File: config.mk
export PLATFORM = asap7
export DESIGN_NAME = comparator
export DESIGN_NICKNAME = d
export VERILOG_FILES = /design/src/rtl/cnn_pkg.sv /design/src/rtl/comparator.sv
export SDC_FILE = /design/constraint.sdc
export NUM_CORES = 1
export LEC_CHECK = 0
export BUFFER_PORTS_ARGS = -buffer_cell BUFx2_ASAP7_75t_R
export CAP_MARGIN = 10
export CELL_PAD_IN_SITES_DETAIL_PLACEMENT = 1
export CELL_PAD_IN_SITES_GLOBAL_PLACEMENT = 2
export CORE_MARGIN = 1
export CORE_UTILIZATION = 40
export CORNER = WC
export CTS_BUF_LIST = BUFx4_ASAP7_75t_R BUFx8_ASAP7_75t_R BUFx16f_ASAP7_75t_R
export CTS_CLUSTER_SIZE = 8
export DETAILED_ROUTE_END_ITERATION = 6
export PLACE_DENSITY_LB_ADDON = 0.1
export SYNTH_ARGS = -nofsm -noshare
export SYNTH_HDL_FRONTEND = slang
export SYNTH_SLANG_ARGS = --single-unit
File: constraint.sdc
# times in ps, capacitances in fF
create_clock -name clk -period 594 [get_ports clk]
set_clock_uncertainty 15 [all_clocks]
set_input_delay 148.5 -clock clk [delete_from_list [all_inputs] [get_ports clk]]
set_output_delay 148.5 -clock clk [all_outputs]
set_load 1 [all_outputs]
File: src/rtl/cnn_pkg.sv
// Shared CNN package: frame geometry, score width, comparator state enumeration
// and the most-negative score constant used to initialise running maxima.
package cnn_pkg;

  localparam int NUM_CLASSES = 10;
  localparam int DATA_BITS   = 12;
  localparam int IDX_BITS    = 4;

  typedef enum logic [1:0] {
    IDLE  = 2'd0,
    ACCUM = 2'd1,
    DONE  = 2'd2
  } state_t;

  localparam logic signed [DATA_BITS-1:0] SCORE_MIN = {1'b1, {(DATA_BITS-1){1'b0}}};

endpackage

File: src/rtl/comparator.sv
// Argmax over NUM_CLASSES signed score beats; one-cycle valid_out after the last beat.
// COMPARATOR_MARGIN_EN adds a registered max-minus-second-max margin output.
module comparator
  import cnn_pkg::*;
#(
  parameter int NUM_CLASSES = cnn_pkg::NUM_CLASSES,
  parameter int DATA_BITS   = cnn_pkg::DATA_BITS
) (
  input  logic                 clk,
  input  logic                 rst_n,
  input  logic                 valid_in,
  input  logic [DATA_BITS-1:0] data_in,
  output logic [3:0]           decision,
  output logic                 valid_out,
  output logic                 busy
`ifdef COMPARATOR_MARGIN_EN
  ,
  output logic [DATA_BITS:0]   margin
`endif
);

  localparam logic [3:0] LAST_BEAT = 4'(NUM_CLASSES - 1);
  localparam logic signed [DATA_BITS:0] MIN_EXT = (DATA_BITS+1)'(SCORE_MIN);

  state_t state_q, state_d;
  logic [3:0] cnt_q, cnt_d;
  logic [3:0] idx_q, idx_d;
  logic [3:0] dec_q, dec_d;
  logic       vout_q, vout_d;
  logic signed [DATA_BITS:0] max_q, max_d;
  logic signed [DATA_BITS:0] din_ext;
  logic first_beat, last_beat;

  assign din_ext    = signed'({data_in[DATA_BITS-1], data_in});
  assign first_beat = (cnt_q == 4'd0);
  assign last_beat  = (cnt_q == LAST_BEAT);

`ifdef COMPARATOR_MARGIN_EN
  logic signed [DATA_BITS:0] sec_q, sec_d;
  logic [DATA_BITS:0]        marg_q, marg_d;
`endif

  always_comb begin
    state_d = state_q;
    cnt_d   = cnt_q;
    idx_d   = idx_q;
    max_d   = max_q;
    dec_d   = dec_q;
    vout_d  = 1'b0;
`ifdef COMPARATOR_MARGIN_EN
    sec_d   = sec_q;
    marg_d  = marg_q;
`endif
    if (state_q == DONE) state_d = IDLE;

    if (valid_in) begin
      // Beat 0 always reloads, so a beat landing in DONE starts the next frame cleanly.
      if (first_beat) begin
        max_d = din_ext;
        idx_d = 4'd0;
`ifdef COMPARATOR_MARGIN_EN
        sec_d = MIN_EXT;
`endif
      end else if (din_ext > max_q) begin
        max_d = din_ext;
        idx_d = cnt_q;
`ifdef COMPARATOR_MARGIN_EN
        sec_d = max_q;
      end else if (din_ext > sec_q) begin
        sec_d = din_ext;
`endif
      end

      if (last_beat) begin
        cnt_d   = 4'd0;
        state_d = DONE;
        dec_d   = idx_d;
        vout_d  = 1'b1;
`ifdef COMPARATOR_MARGIN_EN
        marg_d  = max_d - sec_d;
`endif
      end else begin
        cnt_d   = cnt_q + 4'd1;
        state_d = ACCUM;
      end
    end
  end

  always_ff @(posedge clk or negedge rst_n) begin
    if (!rst_n) begin
      state_q <= IDLE;
      cnt_q   <= 4'd0;
      idx_q   <= 4'd0;
      dec_q   <= 4'd0;
      vout_q  <= 1'b0;
      max_q   <= MIN_EXT;
    end else begin
      state_q <= state_d;
      cnt_q   <= cnt_d;
      idx_q   <= idx_d;
      dec_q   <= dec_d;
      vout_q  <= vout_d;
      max_q   <= max_d;
    end
  end

`ifdef COMPARATOR_MARGIN_EN
  always_ff @(posedge clk or negedge rst_n) begin
    if (!rst_n) begin
      sec_q  <= MIN_EXT;
      marg_q <= '0;
    end else begin
      sec_q  <= sec_d;
      marg_q <= marg_d;
    end
  end

  assign margin = marg_q;
`endif

  assign decision  = dec_q;
  assign valid_out = vout_q;
  assign busy      = (state_q == ACCUM);

endmodule

File: asap7_excerpts/config.mk
# From asap7/config.mk (excerpt)
# A value set with ?= is a default, which the design's own settings replace.
export DONT_USE_CELLS          = *x1p*_ASAP7* *xp*_ASAP7*
export DONT_USE_CELLS          += SDF* ICG*
export PLACE_DENSITY ?= 0.60
export MIN_ROUTING_LAYER       ?= M2
export MIN_CLK_ROUTING_LAYER   ?= M4
export MAX_ROUTING_LAYER       ?= M7
File: asap7_excerpts/tech.lef
# From asap7/lef/asap7_tech_1x_201209.lef (excerpt)
LAYER M1
  TYPE ROUTING ;
  DIRECTION VERTICAL ;
  PITCH 0.036 ;
  WIDTH 0.018 ;
END M1
LAYER M2
  TYPE ROUTING ;
  DIRECTION HORIZONTAL ;
  WIDTH 0.018 ;
  PITCH 0.045 0.036 ;
END M2
LAYER M3
  TYPE ROUTING ;
  DIRECTION VERTICAL ;
  PITCH 0.036 ;
  WIDTH 0.018 ;
END M3
LAYER M4
  TYPE ROUTING ;
  DIRECTION HORIZONTAL ;
  PITCH 0.048 ;
  WIDTH 0.024 ;
END M4
LAYER M5
  TYPE ROUTING ;
  DIRECTION VERTICAL ;
  PITCH 0.048 ;
  WIDTH 0.024 ;
END M5
LAYER M6
  TYPE ROUTING ;
  DIRECTION HORIZONTAL ;
  PITCH 0.064 ;
  WIDTH 0.032 ;
END M6
LAYER M7
  TYPE ROUTING ;
  DIRECTION VERTICAL ;
  PITCH 0.064 ;
  WIDTH 0.032 ;
  TYPE ROUTING ;
  DIRECTION VERTICAL ;
END M7
# From asap7/lef/asap7sc7p5t_28_R_1x_220121a.lef (excerpt)
SITE asap7sc7p5t
  CLASS CORE ;
  SIZE 0.054 BY 0.270 ;
END asap7sc7p5t
File: asap7_excerpts/setRC.tcl
# From asap7/setRC.tcl (excerpt)
# kohm/um and fF/um, for estimates until the routed wires are extracted.
set_layer_rc -layer M2 -resistance 4.62311E-02 -capacitance 1.84542E-01
set_layer_rc -layer M3 -resistance 3.63251E-02 -capacitance 1.53955E-01
set_layer_rc -layer M4 -resistance 2.03083E-02 -capacitance 1.89434E-01
set_layer_rc -layer M5 -resistance 1.93005E-02 -capacitance 1.71593E-01
set_layer_rc -layer M6 -resistance 1.18619E-02 -capacitance 1.76146E-01
set_layer_rc -layer M7 -resistance 1.25311E-02 -capacitance 1.47030E-01
set_wire_rc -signal -resistance 3.23151E-02 -capacitance 1.73323E-01
set_wire_rc -clock -resistance 5.13971E-02 -capacitance 1.44549E-01
File: asap7_excerpts/cells.lib
/* An excerpt, not the whole library; the values are those that the flow read. Cells: for some kinds
   of gate, the type with the most instances after synthesis (run 1). Some cells of the worst setup
   path after synthesis (run 1) are included. Some of that path's arcs have their delay table, with
   only the index points near the path's slews and loads. Where several tables fit an arc's edges,
   the slowest sets its delay; tables that set no delay on this path are left out. All files have
   the units and conditions of the first. Everything else is left out. */
/* asap7/lib/NLDM/asap7sc7p5t_AO_RVT_SS_nldm_211120.lib.gz */
library (asap7sc7p5t_AO_RVT_SS_nldm_211120) {
  delay_model : table_lookup;
  capacitive_load_unit (1,ff);
  leakage_power_unit : "1pW";
  time_unit : "1ps";
  voltage_unit : "1V";
  nom_temperature : 100;
  nom_voltage : 0.63;
  operating_conditions (PVT_0P63V_100C) {
    process : 1;
    temperature : 100;
    voltage : 0.63;
  }
  lu_table_template (delay_template_7x7_x1) {
    variable_1 : input_net_transition;
    variable_2 : total_output_net_capacitance;
  }
  cell (AO21x1_ASAP7_75t_R) {
    area : 0.08748;
    leakage_power () {
      value : 1595.57;
    }
    pin (Y) {
      direction : output;
      function : "(A1 * A2) + (B)";
    }
    pin (A1) {
      direction : input;
      capacitance : 0.514506;
    }
    pin (A2) {
      direction : input;
      capacitance : 0.528252;
    }
    pin (B) {
      direction : input;
      capacitance : 0.529141;
    }
  }
  cell (AO22x1_ASAP7_75t_R) {
    area : 0.13122;
    pin (Y) {
      direction : output;
      function : "(A1 * A2) + (B1 * B2)";
      timing () {
        related_pin : "B1";
        timing_sense : positive_unate;
        timing_type : combinational;
        when : "(!A1 * A2 * B2)";
        cell_fall (delay_template_7x7_x1) {
          index_1 ("5, 10");
          index_2 ("0.72, 1.44");
          values ( \
            "37.3348, 42.4118", \
            "38.6059, 43.6592" \
          );
        }
      }
    }
    pin (A1) {
      direction : input;
      capacitance : 0.347415;
    }
    pin (A2) {
      direction : input;
      capacitance : 0.380679;
    }
    pin (B1) {
      direction : input;
      capacitance : 0.36981;
    }
    pin (B2) {
      direction : input;
      capacitance : 0.395381;
    }
  }
}
/* asap7/lib/NLDM/asap7sc7p5t_INVBUF_RVT_SS_nldm_220122.lib.gz */
library (asap7sc7p5t_INVBUF_RVT_SS_nldm_211120) {
  lu_table_template (delay_template_7x7_x1) {
    variable_1 : input_net_transition;
    variable_2 : total_output_net_capacitance;
  }
  cell (BUFx6f_ASAP7_75t_R) {
    area : 0.1458;
    pin (Y) {
      direction : output;
      function : "A";
      timing () {
        related_pin : "A";
        timing_sense : positive_unate;
        timing_type : combinational;
        cell_rise (delay_template_7x7_x1) {
          index_1 ("20, 40, 80");
          index_2 ("2.88, 5.76, 11.52");
          values ( \
            "26.0903, 29.8465, 36.5101", \
            "32.6793, 36.4116, 43.1712", \
            "41.9632, 45.89, 52.7456" \
          );
        }
      }
    }
    pin (A) {
      direction : input;
      capacitance : 1.11924;
    }
  }
  cell (INVx1_ASAP7_75t_R) {
    area : 0.04374;
    leakage_power () {
      value : 707.158;
    }
    pin (Y) {
      direction : output;
      function : "!A";
    }
    pin (A) {
      direction : input;
      capacitance : 0.578766;
    }
  }
}
/* asap7/lib/NLDM/asap7sc7p5t_OA_RVT_SS_nldm_211120.lib.gz */
library (asap7sc7p5t_OA_RVT_SS_nldm_211120) {
  lu_table_template (delay_template_7x7_x1) {
    variable_1 : input_net_transition;
    variable_2 : total_output_net_capacitance;
  }
  cell (OA211x2_ASAP7_75t_R) {
    area : 0.11664;
    leakage_power () {
      value : 2244.72;
    }
    pin (Y) {
      direction : output;
      function : "(A1 * B * C) + (A2 * B * C)";
      timing () {
        related_pin : "C";
        timing_sense : positive_unate;
        timing_type : combinational;
        when : "(A1 * A2 * B)";
        cell_fall (delay_template_7x7_x1) {
          index_1 ("10, 20");
          index_2 ("1.44, 2.88, 5.76");
          values ( \
            "56.8892, 63.1709, 73.0247", \
            "60.2558, 66.5479, 76.3532" \
          );
        }
      }
    }
    pin (A1) {
      direction : input;
      capacitance : 0.452518;
    }
    pin (A2) {
      direction : input;
      capacitance : 0.481403;
    }
    pin (B) {
      direction : input;
      capacitance : 0.364942;
    }
    pin (C) {
      direction : input;
      capacitance : 0.375156;
    }
  }
}
/* asap7/lib/NLDM/asap7sc7p5t_SEQ_RVT_SS_nldm_220123.lib */
library (asap7sc7p5t_SEQ_RVT_SS_nldm_220123) {
  cell (DFFASRHQNx1_ASAP7_75t_R) {
    area : 0.37908;
    leakage_power () {
      value : 4004.39;
    }
    pin (QN) {
      direction : output;
      function : "IQN";
    }
    pin (CLK) {
      direction : input;
      capacitance : 0.433982;
    }
    pin (D) {
      direction : input;
      capacitance : 0.527811;
    }
    pin (RESETN) {
      direction : input;
      capacitance : 0.704025;
    }
    pin (SETN) {
      direction : input;
      capacitance : 1.02641;
    }
    ff (IQN,IQNN) {
      clear : "!SETN";
      clocked_on : "CLK";
      next_state : "!D";
      preset : "!RESETN";
    }
  }
}
/* asap7/lib/NLDM/asap7sc7p5t_SIMPLE_RVT_SS_nldm_211120.lib.gz */
library (asap7sc7p5t_SIMPLE_RVT_SS_nldm_211120) {
  lu_table_template (delay_template_7x7_x1) {
    variable_1 : input_net_transition;
    variable_2 : total_output_net_capacitance;
  }
  cell (NAND2x1_ASAP7_75t_R) {
    area : 0.08748;
    leakage_power () {
      value : 1019.9;
    }
    pin (Y) {
      direction : output;
      function : "(!A) + (!B)";
    }
    pin (A) {
      direction : input;
      capacitance : 0.924899;
    }
    pin (B) {
      direction : input;
      capacitance : 0.924444;
    }
  }
  cell (OR4x2_ASAP7_75t_R) {
    area : 0.11664;
    pin (Y) {
      direction : output;
      function : "(A) + (B) + (C) + (D)";
      timing () {
        related_pin : "A";
        timing_sense : positive_unate;
        timing_type : combinational;
        cell_fall (delay_template_7x7_x1) {
          index_1 ("5, 10, 20");
          index_2 ("1.44, 2.88");
          values ( \
            "64.0277, 71.3758", \
            "64.5957, 71.9289", \
            "66.2937, 73.6325" \
          );
        }
      }
    }
    pin (A) {
      direction : input;
      capacitance : 0.552405;
    }
    pin (B) {
      direction : input;
      capacitance : 0.507768;
    }
    pin (C) {
      direction : input;
      capacitance : 0.505396;
    }
    pin (D) {
      direction : input;
      capacitance : 0.523285;
    }
  }
}
### Cells and area after synthesis (run 1), for the excerpt's cell types

Cells by type:

| cell type | number | total area (um^2) |
|---|---|---|
| NAND2x1 | 33 | 2.887 |
| DFFASRHQNx1 | 27 | 10.235 |
| OA211x2 | 21 | 2.449 |
| AO21x1 | 21 | 1.837 |
| INVx1 | 15 | 0.656 |
| BUFx6f | 14 | 2.041 |
| AO22x1 | 5 | 0.656 |
| OR4x2 | 1 | 0.117 |
| other types (26) | 91 | 10.133 |
| total | 228 | 31.012 |

### Slew, load and delay along the worst setup path after synthesis (run 1)

No wires, ideal clock.

| start of the path | value |
|---|---|
| kind | in2reg |
| arrival at the input port | 148.5 ps |

Arc by arc:

| cell type | timing arc | transitions | slew at the input (ps) | fanout | output load (fF) | cell delay (ps) | output arrival (ps) |
|---|---|---|---|---|---|---|---|
| AO22x1 | B1->Y | fall->fall | 0.0 | 1 | 0.37 | 33.6 | 182.1 |
| OA211x2 | C->Y | fall->fall | 15.3 | 1 | 0.55 | 54.8 | 236.9 |
| OR4x2 | A->Y | fall->fall | 19.9 | 2 | 1.54 | 66.8 | 303.6 |
| AO21x2 | A1->Y | fall->fall | 28.4 | 2 | 2.24 | 46.6 | 350.3 |
| BUFx6f | A->Y | fall->fall | 21.9 | 10 | 6.66 | 33.7 | 384.0 |
| NAND2x2 | B->Y | fall->rise | 18.6 | 5 | 2.92 | 22.2 | 406.2 |
| BUFx6f | A->Y | rise->rise | 31.4 | 10 | 4.57 | 32.0 | 438.2 |
| OA211x2 | A1->Y | rise->rise | 17.6 | 1 | 1.12 | 40.0 | 478.2 |
| BUFx6f | A->Y | rise->rise | 20.4 | 1 | 0.53 | 23.1 | 501.4 |

| end of the path | value |
|---|---|
| arrival | 501.4 ps |
| data required time | 546.6 ps |
| slack | 45.2 ps |

==> results.cfg, run 1 <==
[outcome]
status = finished, final reports clean

[route]
drc = 0
routed_wirelength_um = 584
ant_nets = 0
via_per_inst = 6.418
dr.pass1.iters = 4
drt_iter0_drc = 55
avgRoutedWirePerCell_um = 1.797
num_vias = 2086

[logic_synthesis]
postSynthCellCount = 228
synth_area_leaders = DFFASRHQNx1 33%, NAND2x1 9.3%, OA211x2 7.9%, BUFx6f 6.6%, AO21x1 5.9%
seq_area_frac_synth_pct = 33.00
yosysWarnings = 1
ys_ff_latch = 27
synth_cell_types = 34
synth_top_area_share_pct = 33.00
syn_area_um2 = 31.01
syn_area_per_cell_um2 = 0.1360
synth_top_cell_by_area = DFFASRHQNx1

[critical_path]
cp_slowest_stage_delay_ps = 133
cpMaxStageDelayCell = DFFASRHQNx1
cp-end-kind = register
path_common_cell = OA211x2
startpoint = max_q[3]
critical_path_required_ps = 640
cp.arrival_ps = 559
r2r-start = max_q[3]
start_kind = register
cp_cell_sequence = XOR2x2 -> OA211x2 -> AND4x1 -> AOI22x1 -> BUFx2 -> AO21x1 -> OA211x2
worst-path-max-fanout = 9
critPathKind = reg -> reg

[final_layout]
fin_cells = 325
nFillCells = 539
drive_above_1_share_pct = 41.38
antennaDiodeCount = 0
final_nets = 277
syn2layout_area_growth_pct = 7.145

[floorplanning]
io_pins = 21
die_area_um2 = 116.7
initial_core_util_pct = 41.03
die_x_um = 10.81
rows = 32
die_h_um = 10.81
core_area_um2 = 75.58

[sta]
tns_ps = 0
period_share_pct = 86.33
maxSlewHeadroom_pct = 40.19
rsz0062_at_grt = false
hold_viol = 0
slew_viol_final = 0
fin_crit_ps = 512.8
tightest_slew_ps = 191.4
fmax_ghz = 1.950
setup_viol_count_final = 0

[pwr]
vdd_ir_drop_max_v = 0.001972
p_leak_uw = 0.2922
switching_share_pct = 37.43
p_int_uw = 171.9
power_density_nw_per_um2 = 8282
power.switching_uw = 103.0
seq_power_share_pct = 34.7
power_frac_clock_pct = 8.1
combinationalPowerShare_pct = 57.1

[clock_network]
ctsRootBufferMaster = BUFx4
cts_buffers = 3
clock_path_buffers = 2
path_clk_slew_ps = 48
h-tree-depth = 1
postCtsSetupBuffers = 0
holdBufCountCts = 0
cts_tree = built
clock_latency_ps = 81
ctsResizeCount = 0
cts_sinks = 27

[run]
cap_violations = 0

[worst_hold_path]
worst_hold_path_type = reg -> reg
min_from = idx_q[2]

[global_route]
grt_max_degree = 28
grt_pass1_vias = 2056
grt_pass1_wl_um = 967
grt.total_usage_pct = 6.576
overflow = 0

[placed_design]
hpwl_um = 426.9
dp_cells = 321
port_buffers = 20
gp_congestion = 0.5120
## routing by layer
layer	vias up	global-route usage, %	wire (um)
M7	-	0	0
M6	0	0	0
M5	0	1.519	14
M4	12	1.390	29
M3	61	12.98	280
M2	1201	16.09	260
M1	812	-	-
## path summary, 6_finish.rpt
path / slack, ps / depth (start not counted) / endpoint
setup / recovery: 81 / 7 / max_q[6]
hold / removal: 73 / 1 / idx_q[2]
setup reg to reg: 81 / 7 / max_q[6]
hold reg to reg: 73 / 1 / idx_q[2]
max in group asynchronous: 397 / 1 / max_q[11]
min in group asynchronous: 78 / 1 / decision[1]
## power groups by stage
stage | registers (uW) | logic [uW] | clock network, uW
final | 95.6 | 157 | 22.4
after global routing | 97.9 | 167 | 24.3
after CTS | 96.1 | 158 | 23.2
after detailed placement | 97.5 | 158 | 0
after global placement | 97.4 | 157 | 0
after floorplan | 92.0 | 182 | 0
## critical path: cells and delay by family, from the launching register on
| kind | cells | cell delay, ps |
|---|---|---|
| AO/OA/AOI/OAI | 4 | 188 |
| flip-flops | 1 | 133 |
| buffers and inverters | 1 | 62 |
| XOR/XNOR | 1 | 59 |
| AND/OR/NAND/NOR | 1 | 34 |
## placed cells by master (no fill, tap or decap), types with 3 or more instances in the layout
cell type and instances:
XOR2x2 6, OR3x1 4, OA211x2 21, OR2x2 8, DFFASRHQNx1 27, AND3x1 7
BUFx3 3, OR2x4 8, AND4x1 4, NAND2x1 33, INVx1 15, AO22x1 5
BUFx2 27, TIEHIx1 27, AO21x1 21, AND2x2 8, BUFx4 3, OA21x2 14
AO221x1 3, AOI22x1 3
## synth_stat cells
master	count
INVx1	15
AOI22x1	3
BUFx3	4
OA21x2	14
NAND2x2	1
XNOR2x1	1
TIEHIx1	1
AND4x1	4
XOR2x2	6
NAND2x1	33
OR3x1	4
DFFASRHQNx1	27
AND2x2	8
AO221x1	3
OR2x2	8
BUFx6f	14
AO21x1	21
AO21x2	1
AO221x2	1
BUFx12f	1
AND4x2	2
BUFx5	3
AOI21x1	1
AO22x1	5
OA31x2	1
AND3x1	7
BUFx2	4
OR2x4	8
OR4x2	1
OR4x1	1
XNOR2x2	2
XOR2x1	1
BUFx4f	1
OA211x2	21
## flip-flops by register name, summed over array words and instances (netlist names)
register	flops
state_q	2
decision	4
idx_q	4
cnt_q	4
valid_out	1
max_q	12
## layout make-up
| class | instances | area (um^2) | area share [%] |
|---|---|---|---|
| inverter | 15 | 0.6561 | 1.975 |
| tap | 64 | 1.866 | 5.617 |
| multi-input combinational | 158 | 16.66 | 50.15 |
| clock buffer | 3 | 0.3062 | 0.9215 |
| timing repair buffer | 30 | 2.231 | 6.713 |
| sequential | 27 | 10.24 | 30.80 |
| clock inverter | 1 | 0.08748 | 0.2633 |
| tie | 27 | 1.181 | 3.554 |
## cell families (layout without fill, tap and decap cells)
group | after synthesis | in the layout | synth area share [%]
simple gates | 77 | 77 | 23.18
compound gates | 71 | 71 | 25.29
buf+inv | 42 | 49 | 13.12
flops | 27 | 27 | 33.00
xor+xnor | 10 | 10 | 5.266
other cells | 1 | 27 | 0.1410
## through the flow
| step | total power [uW] | hold WS (ps) | util, % | cell area (um^2) | setup slack [ps] |
|---|---|---|---|---|---|
| 6_report | 275.2 | 72.53 | 43.96 | 33.23 | 81.22 |
| 5_1_grt | 288.8 | 77.00 | 43.96 | 33.23 | 63.61 |
| 4_1_cts | 277.7 | 72.74 | 43.96 | 33.23 | 80.08 |
| 3_5_place_dp | 255.3 | 73.32 | 43.44 | 32.83 | 28.39 |
| 3_3_place_gp | 254.9 | 72.00 | 43.44 | 32.83 | 30.91 |
| 2_1_floorplan | 273.7 | 68.15 | - | 32.15 | 45.17 |
No activity file was read; power rests on OpenSTA's default activity.
==> inputs of run 2 (changes only) <==
Settings changed: CTS_BUF_LIST BUFx4_ASAP7_75t_R BUFx8_ASAP7_75t_R BUFx16f_ASAP7_75t_R to default.
==> results.cfg, run 2 (synthesis gave the netlist of run 1 again) <==
[outcome]
status = finished, final reports clean

[route]
drc = 0
drt_iter0_drc = 55
dr.pass1.iters = 3
ant_nets = 0
routed_wirelength_um = 589
avgRoutedWirePerCell_um = 1.812
num_vias = 2118
via_per_inst = 6.517

[clock_network]
clock_path_buffers = 2
h-tree-depth = 1
path_clk_slew_ps = 82
cts_tree = built
clock_latency_ps = 82
holdBufCountCts = 0
cts_sinks = 27
cts_buffers = 3
postCtsSetupBuffers = 0
ctsResizeCount = 0
ctsRootBufferMaster = BUFx2

[worst_hold_path]
worst_hold_path_type = reg -> reg

[sta]
hold_viol = 0
tightest_slew_ps = 192.1
fin_crit_ps = 523.6
maxSlewHeadroom_pct = 39.98
setup_viol_count_final = 0
rsz0062_at_grt = false
fmax_ghz = 1.910
layout_setup_ws_ps = 70.42
slew_viol_final = 0
period_share_pct = 88.14
hold_slack_ps = 70.24
tns_ps = 0

[placed_design]
dp_cells = 321
pre_cts_ws_ps = 28.39
hpwl_um = 426.9
gp_congestion = 0.5120
port_buffers = 20

[critical_path]
worst-path-max-fanout = 14
cp-end-kind = register
path_common_cell = OA211x2
cp.arrival_ps = 566
cpMaxStageDelayCell = DFFASRHQNx1
critPathKind = reg -> reg
path_delay_family = compound AO/OA/AOI/OAI gates
cp.buffers_inverters = 0
start_kind = register
critical_path_required_ps = 637
cp_cell_sequence = XOR2x2 -> OA211x2 -> AND4x1 -> AOI22x1 -> NAND2x2 -> OA211x2
cp_slowest_stage_delay_ps = 143

[global_route]
grt.total_usage_pct = 6.576
grt_max_degree = 28
grt_pass1_vias = 2056
grt_pass1_wl_um = 967
overflow = 0

[pwr]
p_leak_uw = 0.2900
power_density_nw_per_um2 = 8229
vdd_ir_drop_max_v = 0.002050

[final_layout]
utilization_pct = 43.85
drive_above_1_share_pct = 41.38
syn2layout_area_growth_pct = 6.863
seqCellArea_um2 = 10.24
multi_input_area_um2 = 16.66
largest_register = max_q
largest_reg_flops = 12
final_nets = 277
fin_cells = 325
final_common_cell = NAND2x1
nFillCells = 541
final_cell_mix = 33 x NAND2x1, 30 x BUFx2, 27 x DFFASRHQNx1, 27 x TIEHIx1
antennaDiodeCount = 0

[floorplanning]
core_area_um2 = 75.58
die_area_um2 = 116.7
die_h_um = 10.81
io_pins = 21
rows = 32
initial_core_util_pct = 41.03
die_x_um = 10.81

[run]
cap_violations = 0
-- run 2: through the flow --
stage,area (um^2),total power (uW)
3_3_place_gp,32.83,254.9
5_1_grt,33.14,285.9
3_5_place_dp,32.83,255.3
6_report,33.14,272.7
4_1_cts,33.14,274.8
2_1_floorplan,32.15,273.7
-- run 2: final cells by class --
class,instances,share of cell area [%]
tap,64,5.631
inverter,15,1.980
clock inverter,1,0.2640
sequential,27,30.88
multi-input combinational,158,50.29
timing repair buffer,30,6.731
tie,27,3.564
clock buffer,3,0.6599
-- run 2: final timing paths --
kind / to / slack [ps] / cells past startpoint / start
min in group asynchronous: decision[1] / 72 / 1 / rst_n
worst min-delay path: idx_q[2] / 70 / 1 / idx_q[2]
max in group asynchronous: max_q[11] / 400 / 1 / rst_n
worst min register to register: idx_q[2] / 70 / 1 / idx_q[2]
worst max register to register: max_q[10] / 70 / 6 / max_q[3]
worst max-delay path: max_q[10] / 70 / 6 / max_q[3]
-- run 2: where the power goes --
| part | internal, uW | switching (uW) | leakage [uW] |
|---|---|---|---|
| clock | 4.94 | 14.6 | 0.00424 |
| sequential | 72.3 | 23.3 | 0.0667 |
| combinational | 91.6 | 65.6 | 0.219 |
-- run 2: layer usage --
metal,vias up,track usage (%),routed length [um]
M1,812,-,-
M2,1225,16.09,263
M3,70,12.98,280
M4,11,1.390,32
M5,0,1.519,13
M6,0,0,0
M7,-,0,0
==> inputs of run 3 (changes only) <==
Clock period 594 ps to 510 ps, I/O delays scaled along.
==> results.cfg, run 3 (synthesis gave the netlist of run 1 again) <==
[route]
via_per_inst = 6.297
drc = 0
ant_nets = 0
routed_wirelength_um = 600
dr.pass1.iters = 2
drt_iter0_drc = 42
num_vias = 2160
avgRoutedWirePerCell_um = 1.749

[clock_network]
path_clk_slew_ps = 81
h-tree-depth = 1
postCtsSetupBuffers = 0
ctsRootBufferMaster = BUFx2
ctsResizeCount = 0
clock_path_buffers = 2
cts_sinks = 27
cts_tree = built
cts_buffers = 3
clock_latency_ps = 81
holdBufCountCts = 0

[critical_path]
cp-end-kind = register
worst-path-max-fanout = 14
critPathKind = reg -> reg
critical_path_required_ps = 553
start_kind = register
reg2reg_slack_ps = 11
cp.arrival_ps = 542
startpoint = max_q[2]
r2r_end = max_q[0]
crit_end = max_q[0]
r2r_cells = 6
r2r-start = max_q[2]

[sta]
slew_viol_final = 0
period_share_pct = 97.85
hold_viol = 0
fmax_ghz = 2.004
tns_ps = 0
rsz0062_at_grt = true
fin_crit_ps = 499.0
maxSlewHeadroom_pct = 63.56
setup_viol_count_final = 0
tightest_slew_ps = 116.6

[pwr]
vdd_ir_drop_max_v = 0.001848
p_leak_uw = 0.3162
power_uw = 334.9
power_density_nw_per_um2 = 9644

[global_route]
grt_pass1_wl_um = 968
grt_max_degree = 21
overflow = 0
grt.total_usage_pct = 6.620
grt_pass1_vias = 2061

[final_layout]
final_nets = 295
fin_cells = 343
largest_register = max_q
drive_above_1_share_pct = 45.16
syn2layout_area_growth_pct = 11.99
nFillCells = 522
largest_reg_flops = 12
final_cell_mix = 43 x BUFx2, 33 x NAND2x1, 27 x DFFASRHQNx1, 27 x TIEHIx1
antennaDiodeCount = 0
final_common_cell = BUFx2
utilization_pct = 45.95

[outcome]
status = finished, final reports clean

[floorplanning]
die_x_um = 10.81
die_area_um2 = 116.7
core_area_um2 = 75.58
initial_core_util_pct = 41.03
io_pins = 21
die_h_um = 10.81
rows = 32

[worst_hold_path]
worst_hold_path_type = in -> async

[placed_design]
dp_cells = 339
gp_congestion = 0.5305
port_buffers = 20
hpwl_um = 449.5

[run]
cap_violations = 0
run 3: changes by cell type in the layout (fill, tap and decap cells not counted), sizes merged:
| cell | before | now |
|---|---|---|
| BUF | 33 | 51 |
run 3: power breakdown:
part,internal (uW),switching [uW]
Sequential,84.2,22.2
Clock,5.74,16.8
Combinational,121,84.9
Total,211,124
run 3: cell type report:
| type | instances | area, um^2 | area share, % |
|---|---|---|---|
| Multi-Input combinational cell | 158 | 16.66 | 47.98 |
| Sequential cell | 27 | 10.24 | 29.47 |
| Timing Repair Buffer | 48 | 3.820 | 11.00 |
| Tap cell | 64 | 1.866 | 5.374 |
| Tie cell | 27 | 1.181 | 3.400 |
| Inverter | 15 | 0.6561 | 1.889 |
| Clock buffer | 3 | 0.2187 | 0.6297 |
| Clock inverter | 1 | 0.08748 | 0.2519 |
run 3: worst min-delay path by stage:
stage	slack, ps	to	startpoint
after floorplan	68	idx_q[2]	idx_q[2]
after CTS	27	decision[1]	rst_n
after global placement	71	idx_q[2]	idx_q[2]
final	26	decision[1]	rst_n
after detailed placement	72	idx_q[2]	idx_q[2]
after global routing	23	decision[1]	rst_n
run 3: through the flow:
step | setup slack, ps | hold slack, ps | area (um^2)
finish | 10.95 | 26.14 | 34.73
floorplan | -16.67 | 68.15 | 32.15
detailed placement | -29.52 | 72.27 | 34.42
CTS | 7.146 | 27.50 | 34.73
global route | -2.346 | 22.78 | 34.73
global placement | -23.99 | 70.81 | 34.42
run 3: critical path: stages (launching register included):
cell and delay (ps):
DFFASRHQNx1 128, AO22x1 49, OA211x2 55, OR4x2 66, AO21x2 54, NAND2x2 50, OA211x2 56
run 3: layer usage:
| metal | track usage [%] | vias up | wire length [um] |
|---|---|---|---|
| M1 | - | 848 | - |
| M2 | 16.00 | 1231 | 264 |
| M3 | 12.98 | 69 | 284 |
| M4 | 1.533 | 12 | 36 |
| M5 | 1.741 | 0 | 15 |
| M6 | 0 | 0 | 0 |
| M7 | 0 | - | 0 |
